<file path="config.mk">
export PLATFORM = asap7
export DESIGN_NAME = riscv_prefetch
export DESIGN_NICKNAME = d
export VERILOG_FILES = /design/src/rtl/riscv_pkg.sv /design/src/rtl/riscv_sync_fifo.sv /design/src/rtl/riscv_prefetch.sv
export SDC_FILE = /design/constraint.sdc
export NUM_CORES = 1
export LEC_CHECK = 0
export CAP_MARGIN = 20
export CELL_PAD_IN_SITES_DETAIL_PLACEMENT = 0
export CELL_PAD_IN_SITES_GLOBAL_PLACEMENT = 1
export CORE_UTILIZATION = 42
export CORNER = BC
export DETAILED_ROUTE_END_ITERATION = 16
export DONT_BUFFER_PORTS = 1
export PLACE_DENSITY = 0.8
export SYNTH_ARGS = -nofsm -noshare
export SYNTH_HDL_FRONTEND = slang
export SYNTH_SLANG_ARGS = --single-unit
export TNS_END_PERCENT = 10
</file>
<file path="constraint.sdc">
# times in ps, capacitances in fF
create_clock -name clk -period 350 [get_ports clk]
set_clock_uncertainty 5 [all_clocks]
set_input_delay 70 -clock clk [delete_from_list [all_inputs] [get_ports clk]]
set_output_delay 70 -clock clk [all_outputs]
set_load 5 [all_outputs]
</file>
<file path="src/rtl/riscv_pkg.sv">
// Shared RISC-V constants and types used by the instruction prefetch path.
package riscv_pkg;

    localparam int XLEN = 32;
    localparam int ILEN = 32;
    localparam logic [ILEN-1:0] NOP = 32'h0000_0013;
    localparam logic [XLEN-1:0] RESET_PC_DEFAULT = 32'h0000_0000;

    // FETCH_PEND: request on the bus, data will be queued.
    // FETCH_DISCARD: request on the bus, data will be dropped (redirected).
    typedef enum logic [1:0] {
        FETCH_IDLE    = 2'd0,
        FETCH_PEND    = 2'd1,
        FETCH_DISCARD = 2'd2
    } fetch_state_e;

    function automatic logic [XLEN-1:0] word_align(input logic [XLEN-1:0] addr);
        return addr & ~(XLEN'(3));
    endfunction

endpackage

</file>
<file path="src/rtl/riscv_sync_fifo.sv">
// Synchronous FIFO with flush; read data is zero while empty.
module riscv_sync_fifo #(
    parameter int WIDTH = 64,
    parameter int DEPTH = 4
) (
    input  logic                       clk,
    input  logic                       resetn,
    input  logic                       flush,
    input  logic                       push,
    input  logic [WIDTH-1:0]           wr_data,
    input  logic                       pop,
    output logic [WIDTH-1:0]           rd_data,
    output logic [$clog2(DEPTH):0]     count
);

    localparam int PTR_W = $clog2(DEPTH);
    localparam int CNT_W = PTR_W + 1;

    logic [WIDTH-1:0] mem [DEPTH];
    logic [PTR_W-1:0] wr_ptr;
    logic [PTR_W-1:0] rd_ptr;
    logic             empty;
    logic             full;
    logic             push_ok;
    logic             pop_ok;

    assign empty   = (count == '0);
    assign full    = (count == CNT_W'(DEPTH));
    assign push_ok = push && !full && !flush;
    assign pop_ok  = pop && !empty && !flush;
    assign rd_data = empty ? '0 : mem[rd_ptr];

    always_ff @(posedge clk) begin
        if (push_ok) begin
            mem[wr_ptr] <= wr_data;
        end
    end

    // Pointers wrap naturally because DEPTH is a power of two.
    always_ff @(posedge clk or negedge resetn) begin
        if (!resetn) begin
            wr_ptr <= '0;
            rd_ptr <= '0;
            count  <= '0;
        end else if (flush) begin
            wr_ptr <= '0;
            rd_ptr <= '0;
            count  <= '0;
        end else begin
            if (push_ok) begin
                wr_ptr <= wr_ptr + PTR_W'(1);
            end
            if (pop_ok) begin
                rd_ptr <= rd_ptr + PTR_W'(1);
            end
            case ({push_ok, pop_ok})
                2'b10:   count <= count + CNT_W'(1);
                2'b01:   count <= count - CNT_W'(1);
                default: count <= count;
            endcase
        end
    end

endmodule

</file>
<file path="src/rtl/riscv_prefetch.sv">
// Instruction prefetcher: one outstanding bus request feeding a small queue,
// with branch redirect and discard of in-flight data.
module riscv_prefetch
    import riscv_pkg::*;
#(
    parameter int              FETCH_DEPTH = 4,
    parameter logic [XLEN-1:0] RESET_PC    = RESET_PC_DEFAULT
) (
    input  logic                         clk,
    input  logic                         resetn,
    output logic [XLEN-1:0]              instr_bif_addr,
    output logic                         instr_bif_req,
    input  logic                         instr_bif_ack,
    input  logic [ILEN-1:0]              instr_bif_rdata,
    input  logic                         fetch_halt,
    input  logic                         redirect_valid,
    input  logic [XLEN-1:0]              redirect_target,
    output logic                         out_valid,
    input  logic                         out_ready,
    output logic [ILEN-1:0]              out_instr,
    output logic [XLEN-1:0]              out_pc,
    output logic [$clog2(FETCH_DEPTH):0] fetch_count,
    output fetch_state_e                 fetch_state
);

    localparam int CNT_W = $clog2(FETCH_DEPTH) + 1;

    fetch_state_e    state, state_next;
    logic [XLEN-1:0] pc, pc_next;
    logic [XLEN-1:0] req_addr, req_addr_next;
    logic            can_issue;
    logic            push;
    logic            pop;
    logic            flush;
    logic [XLEN+ILEN-1:0] head;

    always_ff @(posedge clk or negedge resetn) begin
        if (!resetn) begin
            state    <= FETCH_IDLE;
            pc       <= RESET_PC;
            req_addr <= RESET_PC;
        end else begin
            state    <= state_next;
            pc       <= pc_next;
            req_addr <= req_addr_next;
        end
    end

    // Bus handshake: req rises with a stable addr and both stay put until the
    // ack cycle; ack may arrive in the very cycle req first rises.
    always_comb begin
        state_next    = state;
        pc_next       = pc;
        req_addr_next = req_addr;
        push          = 1'b0;
        flush         = 1'b0;
        can_issue     = resetn && (state == FETCH_IDLE) && !fetch_halt && !redirect_valid
                        && (fetch_count < CNT_W'(FETCH_DEPTH));
        instr_bif_req  = (state != FETCH_IDLE) || can_issue;
        instr_bif_addr = (state == FETCH_IDLE) ? pc : req_addr;

        if (redirect_valid) begin
            flush   = 1'b1;
            pc_next = word_align(redirect_target);
            if (state != FETCH_IDLE && !instr_bif_ack) begin
                state_next = FETCH_DISCARD;
            end else begin
                state_next = FETCH_IDLE;
            end
        end else begin
            case (state)
                FETCH_IDLE: begin
                    if (can_issue) begin
                        if (instr_bif_ack) begin
                            push    = 1'b1;
                            pc_next = pc + XLEN'(4);
                        end else begin
                            state_next    = FETCH_PEND;
                            req_addr_next = pc;
                        end
                    end
                end
                FETCH_PEND: begin
                    if (instr_bif_ack) begin
                        push       = 1'b1;
                        pc_next    = req_addr + XLEN'(4);
                        state_next = FETCH_IDLE;
                    end
                end
                FETCH_DISCARD: begin
                    if (instr_bif_ack) begin
                        state_next = FETCH_IDLE;
                    end
                end
                default: state_next = FETCH_IDLE;
            endcase
        end
    end

    assign out_valid   = (fetch_count != '0);
    assign pop         = out_valid && out_ready && !redirect_valid;
    assign out_pc      = head[XLEN+ILEN-1:ILEN];
    assign out_instr   = head[ILEN-1:0];
    assign fetch_state = state;

    riscv_sync_fifo #(
        .WIDTH(XLEN + ILEN),
        .DEPTH(FETCH_DEPTH)
    ) u_queue (
        .clk    (clk),
        .resetn (resetn),
        .flush  (flush),
        .push   (push),
        .wr_data({instr_bif_addr, instr_bif_rdata}),
        .pop    (pop),
        .rd_data(head),
        .count  (fetch_count)
    );

endmodule

</file>
==> reports/metrics.cfg, run 1 <==
[place]
dp_cells = 2074
dp_slack_ps = 22.8
io_buffers = 0
place_area_sq_um = 248
hpwl_um = 3480
place_congestion = 0.542

[routing]
firstDrtPassIters = 4
vias = 16700
routedWlPerCell_um = 2.44
initialDrtViolationCount = 385
antenna_left = 0
drt-total-wl_um = 5290
viasPerCell = 7.71
drc = 0

[critical_path]
worstPathArrival_ps = 267
crit_type = reg -> out
ff2ff_setup_slack_ps = 38
required_ps = 275
startpoint_type = register
crit_path_max_fanout = 32
r2r-end = pc[30]$_DFFE_PN0P_
r2r_start = fetch_state[1]$_DFFE_PN0P_
cp-end-kind = output port
r2r_cells = 8

[finish]
post_route_cells_drive_above_1_share_pct = 24.7
fin_area_sq_um = 260
nets = 2044
antenna_cells = 0
finalCoreUtilization_pct = 44.9
syn2layout_area_growth_pct = 5.90
final_cells = 2164

[clocking]
cts_buffers = 19
cts.sinks = 329
cts_tree = built
clk_pin_slew_ps = 14
worstSkewPairLatency_ps = 69
clk_path_buf_depth = 3
root_buffer = BUFx8
htreeDepth = 1

[worst_hold_path]
hold_start = redirect_target[24]
holdPathEnd = pc[24]$_DFFE_PN0P_
hold_path.class = in -> reg
hold_depth = 1

[synth]
ys_ff_latch = 329
yosysWarnings = 1
synth_cell_type_count = 36
syn_inst = 1939
ys_seq_area_share_pct = 41.7
syn_area_per_cell_sq_um = 0.126
syn_area_sq_um = 245
async_flop_share_pct = 22.2
synthFlopType = DFFHQNx1

[power]
fin_total_pwr_mw = 4.53
ir_worst_vdd_v = 0.00593
powerDensity_mw_per_mm2 = 17400
p_leak_nw = 160

[global_route]
first_global_vias = 14800
grt_max_degree = 74
track_usage_pct = 9.09
grt-ovfl-total = 0
grt_first_pass_wirelength_um = 8010

[timing]
period_share_pct = 97.8
worst_slew_pin_slew_ps = 130
finalSetupTns_ps = 0
finalSetupViolCount = 0
max_slew_margin_pct = 59.3
worst_hold_slack_ps = 3.85
clock.fmax_mhz = 2920
final-hold-violation-count = 0
setup_slack_ps = 7.83
period_needed_ps = 342
slew_violations = 0

[floorplanning]
die-area_sq_um = 685
core-area_sq_um = 579
initial_core_util_pct = 42.4
die_w_um = 26.2
rows = 89
ios = 173
die_height_um = 26.2

[outcome]
status = finished, final reports clean

[flow_run]
maxCapViolations = 0

worst max path at each step:
stage                                              from                      endpoint  slack (ps)  cells after the start
final                        fetch_state[1]$_DFFE_PN0P_            instr_bif_addr[28]           8                      6
after CTS                 u_queue.rd_ptr[0]$_DFFE_PN0P_                  out_instr[4]           3                      5
after detailed placement                         resetn  u_queue.mem[2][59]$_DFFE_PP_          23                      8
after floorplan              fetch_state[1]$_DFFE_PN0P_                 instr_bif_req          37                      9
after global placement                           resetn  u_queue.mem[2][60]$_DFFE_PP_          31                      8
after global routing         fetch_state[1]$_DFFE_PN0P_            instr_bif_addr[27]        -0.2                      6
state kept, by name, indices dropped and copies added (netlist names):
| name | flops |
|---|---|
| pc | 32 |
| u_queue.count | 3 |
| req_addr | 32 |
| u_queue.wr_ptr | 2 |
| fetch_state | 2 |
| u_queue.rd_ptr | 2 |
| u_queue.mem | 256 |
layout by cell type, fill, tap and decap left out, drive strengths merged:
master,n
OR5,3
AO21,307
XNOR2,6
INV,170
AOI22,1
NOR2,272
NAND3,1
XOR2,12
OA21,121
OR4,24
AOI211,1
DFFASRHQN,73
OAI22,2
NAND2,186
OAI21,4
AO222,4
AO221,24
AO32,3
AND2,31
AND3,50
TIEHI,73
NOR3,4
AND4,3
OR2,22
AOI21,28
OA22,1
AO22,9
OR3,18
BUF,144
DFFHQN,256
OA211,133
report_power, final:
part / leakage (nW) / internal, mW / switching [mW]
combinational: 111 / 0.725 / 0.857
clock: 6.81 / 0.524 / 0.518
sequential: 43.0 / 1.70 / 0.204
total: 160 / 2.95 / 1.58
kinds of logic after synthesis:
group	share of synthesized area, %
buf+inv	8.34
other cells	0.0178
flops	41.7
xor+xnor	1.18
compound gates	26.5
simple gates	22.2
cell usage after synthesis (all sizes together) (6+ instances only):
library cell  count  area share (%)
AO21            307              11
NOR2            272             9.7
DFFHQN          256              30
NAND2           186             6.6
BUF             176             5.4
INV             163             2.9
OA211           133             6.3
OA21            121             5.0
DFFASRHQN        73              11
AND3             50             1.8
AND2             31             1.1
AOI21            28             1.3
AO221            24             1.4
OR4              24             1.0
OR2              22            0.78
OR3              18            0.64
XOR2             12            0.78
AO22              9            0.49
XNOR2             6            0.39
worst max-delay path: stages (launching register included):
cell,delay (ps)
DFFASRHQNx1,55
BUFx10,28
BUFx12f,20
NAND2x2,14
BUFx6f,21
NAND2x1,14
OA21x2,28
cell type report:
| class | count | area (sq um) |
|---|---|---|
| Clock buffer | 26 | 6.50 |
| Clock inverter | 7 | 0.627 |
| Fill cell | 2821 | 319 |
| Inverter | 163 | 7.20 |
| Multi-Input combinational cell | 1270 | 123 |
| Sequential cell | 329 | 102 |
| Tap cell | 178 | 5.19 |
| Tie cell | 73 | 3.19 |
| Timing Repair Buffer | 118 | 11.7 |
timing repair:
action	4_1_cts	5_1_grt
pin swaps	1	0
endpoints found under the setup margin	71	66
hold endpoints to repair	216	4
resized for setup	3	3
gates cloned	0	0
setup buffers	1	3
hold buffers	48	4
metal layers:
metal	share of wire, %	routed length [um]	vias to the layer above	track usage [%]
M6	0	0	0	0
M3	48	2560	897	18.8
M4	9.8	518	131	3.01
M7	0	0	-	0
M1	-	-	6471	-
M5	2.5	133	0	1.31
M2	39	2080	9193	21.0
No activity file was read; power rests on OpenSTA's default activity.
==> inputs of run 2 (changes only) <==
CTS_BUF_LIST = BUFx2_ASAP7_75t_R BUFx4_ASAP7_75t_R BUFx8_ASAP7_75t_R   (was unset)
CTS_CLUSTER_DIAMETER = 20   (was unset)
==> reports/metrics.cfg, run 2 (synthesis results as in run 1) <==
[timing]
slew_violations = 0
final-hold-violation-count = 0
finalSetupViolCount = 0
clock.fmax_mhz = 2980
setup_slack_ps = 14.3
worst_slew_pin_slew_ps = 127
period_share_pct = 95.9
worst_hold_slack_ps = 3.94
max_slew_margin_pct = 60.4
finalSetupTns_ps = 0
period_needed_ps = 336
rsz0062_at_grt = false

[critical_path]
required_ps = 275
startpoint_type = register
crit_path_max_fanout = 20
worstPathArrival_ps = 261
crit_type = reg -> out
cp-end-kind = output port

[place]
place_congestion = 0.542
io_buffers = 0
hpwl_um = 3480
dp_slack_ps = 22.8
place_area_sq_um = 248

[routing]
top_layer_used = M5
viasPerCell = 7.64
drt-total-wl_um = 5340
antenna_left = 0
wl_m4_um = 558
firstDrtPassIters = 4
drt-m2-wl_um = 2080
routedWlPerCell_um = 2.44
m3_length_um = 2540
initialDrtViolationCount = 405
drc = 0
vias = 16700

[global_route]
grt_first_pass_wirelength_um = 8080
first_global_vias = 14900
grt_max_degree = 74
track_usage_pct = 9.26
grt-ovfl-total = 0

[clocking]
cts_tree = built
root_buffer = BUFx8
cts.sinks = 329
clk_pin_slew_ps = 13
htreeDepth = 2
clk_path_buf_depth = 3
cts_buffers = 41
worstSkewPairLatency_ps = 66

[power]
powerDensity_mw_per_mm2 = 17900
ir_worst_vdd_v = 0.00391
p_leak_nw = 161

[finish]
regMostFlops = u_queue.mem
syn2layout_area_growth_pct = 6.69
fin_area_sq_um = 262
antenna_cells = 0
nets = 2053
post_route_cells_drive_above_1_share_pct = 25.6
layout_common_cells = 307 x AO21x1, 272 x NOR2x1, 256 x DFFHQNx1, 185 x NAND2x1, 161 x INVx1
mostFrequentLayoutCell = AO21x1
top_regs = u_queue.mem (256), pc (32), req_addr (32)
largest_register_ffs = 256

[flow_run]
maxCapViolations = 0

[floorplanning]
ios = 173
die_height_um = 26.2
die_w_um = 26.2
rows = 89
core-area_sq_um = 579
initial_core_util_pct = 42.4
die-area_sq_um = 685

[outcome]
status = finished, final reports clean

[worst_hold_path]
hold_path.class = in -> reg

==> run 2: per-stage QoR <==
stage / utilization (%) / cells / power, mW
2_1_floorplan: - / 2011 / 3.35
3_3_place_gp: 42.8 / 2074 / 3.49
3_5_place_dp: 42.8 / 2074 / 3.50
4_1_cts: 45.0 / 2179 / 4.71
5_1_grt: 45.2 / 2189 / 4.84
6_report: 45.2 / 2189 / 4.69
==> run 2: layer usage <==
layer  global-route usage [%]  vias to the layer above
M1                          -                     6505
M5                       1.91                        0
M7                          0                        -
M4                       3.57                      178
M3                       18.6                      896
M2                       21.1                     9143
M6                          0                        0
==> run 2: path summary, 6_finish.rpt <==
kind,slack (ps),startpoint,end,cells after the start
setup / recovery,14,u_queue.count[2]$_DFFE_PN0P_,out_pc[28],4
hold / removal,4,redirect_target[16],pc[16]$_DFFE_PN0P_,1
min in group asynchronous,23,resetn,pc[11]$_DFFE_PN0P_,1
max in group asynchronous,244,resetn,u_queue.count[1]$_DFFE_PN0P_,2
hold reg to reg,39,pc[21]$_DFFE_PN0P_,req_addr[21]$_DFFE_PN0P_,1
setup reg to reg,38,fetch_state[0]$_DFFE_PN0P_,u_queue.mem[2][58]$_DFFE_PP_,8
==> run 2: power breakdown <==
part / internal, mW / switching (mW) / total, mW
Combinational: 0.723 / 0.855 / 1.58
Sequential: 1.70 / 0.204 / 1.91
Clock: 0.675 / 0.528 / 1.20
==> run 2: timing repair <==
| action | in CTS | in global routing |
|---|---|---|
| setup endpoints to repair | 71 | 37 |
| hold buffers | 33 | 7 |
| gates resized for setup | 3 | 3 |
| setup buffers | 1 | 2 |
| endpoints found under the hold margin | 201 | 7 |
| pin swaps | 1 | 0 |
==> run 2: layout make-up <==
cell class | count | area, sq um
inverter | 163 | 7.20
fill | 2839 | 317
tap | 178 | 5.19
clock buffer | 60 | 9.30
tie | 73 | 3.19
clock inverter | 11 | 0.729
multi-input combinational | 1270 | 123
sequential | 329 | 102
timing repair buffer | 105 | 10.7
==> run 2: critical path: stages, from the launching register on <==
cell and delay [ps]:
DFFASRHQNx1 63, INVx2 24, OR2x4 38, BUFx3 30, OA21x2 28
==> inputs of run 3 (changes only) <==
clock period = 400 ps   (was 350 ps; I/O delays follow)
==> reports/metrics.cfg, run 3 (synthesis results as in run 1) <==
[floorplanning]
ios = 173
rows = 89
die_height_um = 26.2
die_w_um = 26.2
initial_core_util_pct = 42.4
die-area_sq_um = 685
core-area_sq_um = 579

[power]
ir_worst_vdd_v = 0.00318
powerDensity_mw_per_mm2 = 15800
p_leak_nw = 157

[clocking]
cts.sinks = 329
root_buffer = BUFx8
clk_pin_slew_ps = 12
worstSkewPairLatency_ps = 65
ctsResizeCount = 0
htreeDepth = 2
cts_buffers = 41
cts_tree = built
clk_path_buf_depth = 3

[critical_path]
cp-end-kind = output port
slowest_delay_ps = 55
required_ps = 315
worstPathArrival_ps = 302
r2r_start = fetch_state[1]$_DFFE_PN0P_
startpoint_type = register
worstPathCellList = BUFx6f -> NAND2x2 -> BUFx3 -> OA21x2
critPathLaunch = fetch_state[1]$_DFFE_PN0P_
crit_path_top_delay_cell = DFFASRHQNx1
critical-path-top-delay-family = buffers and inverters
crit_type = reg -> out
critPathBufInv = 2
crit_path_max_fanout = 62

[finish]
top_regs = u_queue.mem (256), pc (32), req_addr (32)
syn2layout_area_growth_pct = 4.87
nFillCells = 2826
layout_common_cells = 307 x AO21x1, 272 x NOR2x1, 256 x DFFHQNx1, 185 x NAND2x1, 164 x INVx1
mostFrequentLayoutCell = AO21x1
post_route_cells_drive_above_1_share_pct = 23.6
regMostFlops = u_queue.mem
nets = 2005
largest_register_ffs = 256
antenna_cells = 0

[timing]
worst_hold_slack_ps = 6.05
final-hold-violation-count = 0
clock.fmax_mhz = 2580
max_slew_margin_pct = 51.3
slew_violations = 0
period_share_pct = 96.7
period_needed_ps = 387
rsz0062_at_grt = false
worst_slew_pin_slew_ps = 156
finalSetupViolCount = 0
finalSetupTns_ps = 0

[global_route]
track_usage_pct = 9.14
grt_max_degree = 73
grt-ovfl-total = 0
grt_first_pass_wirelength_um = 7970
first_global_vias = 14600

[routing]
wl_m4_um = 542
initialDrtViolationCount = 417
routedWlPerCell_um = 2.47
antenna_left = 0
firstDrtPassIters = 6
vias = 16300
drt-m2-wl_um = 2060
drt-total-wl_um = 5280
viasPerCell = 7.61
m3_length_um = 2490
drc = 0

[place]
hpwl_um = 3440
place_congestion = 0.547
io_buffers = 0

[worst_hold_path]
hold_path.class = in -> async

[outcome]
status = finished, final reports clean

[flow_run]
maxCapViolations = 0

[run 3: cell types whose count changed in the layout (fill, tap and decap cells not counted), sizes merged]
cell,change
BUF,-48
INV,-2
[run 3: worst reg2reg max path, stage by stage, from the launching register on]
cell and delay [ps]:
DFFASRHQNx1 55, BUFx6f 39, NAND2x1 20, BUFx6f 28, AO221x1 39, OR5x1 58, NOR3x1 32, XOR2x2 32
AO221x1 17
[run 3: where the power goes]
| part | internal [mW] | switching, mW |
|---|---|---|
| clock | 0.585 | 0.457 |
| combinational | 0.613 | 0.730 |
| sequential | 1.49 | 0.182 |
[run 3: cell type report]
| cell class | count | area (sq um) | share of cell area, % |
|---|---|---|---|
| Sequential cell | 329 | 102 | 39.8 |
| Inverter | 163 | 7.19 | 2.79 |
| Tie cell | 73 | 3.19 | 1.24 |
| Clock buffer | 60 | 9.27 | 3.61 |
| Multi-Input combinational cell | 1270 | 123 | 47.8 |
| Clock inverter | 9 | 0.554 | 0.215 |
| Timing Repair Buffer | 57 | 6.53 | 2.54 |
| Tap cell | 178 | 5.19 | 2.02 |
[run 3: metrics by stage]
step / power (mW) / cells / util (%) / instance area [sq um] / setup slack, ps
after detailed placement: 3.05 / 2066 / 42.6 / 247 / 67.7
final: 4.06 / 2139 / 44.4 / 257 / 13.0
after global routing: 4.19 / 2139 / 44.4 / 257 / 3.17
after CTS: 4.08 / 2137 / 44.3 / 257 / 15.4
after global placement: 3.04 / 2066 / 42.6 / 247 / 69.1
after floorplan: 2.93 / 2011 / - / 248 / 77.3
[run 3: worst paths after layout]
check | to | slack, ps | cells after the start
max | instr_bif_addr[8] | 13 | 4
min reg2reg | req_addr[21]$_DFFE_PN0P_ | 40 | 1
max reg2reg | pc[30]$_DFFE_PN0P_ | 62 | 8
min | u_queue.count[0]$_DFFE_PN0P_ | 6 | 1
min in group clk | u_queue.mem[0][26]$_DFFE_PP_ | 12 | 1
max in group asynchronous | req_addr[0]$_DFFE_PN0P_ | 316 | 3
[run 3: repair_timing]
item | CTS | global route
hold buffers | 2 | 0
hold endpoints to repair | 72 | 0
setup buffers | 0 | 0
[run 3: layer usage]
| layer | GRT usage, % | share of wire [%] | vias to the layer above |
|---|---|---|---|
| M1 | - | - | 6407 |
| M2 | 21.1 | 39 | 8845 |
| M3 | 18.3 | 47 | 846 |
| M4 | 3.00 | 10 | 177 |
| M5 | 2.17 | 3.5 | 0 |
| M6 | 0 | 0 | 0 |
| M7 | 0 | 0 | - |
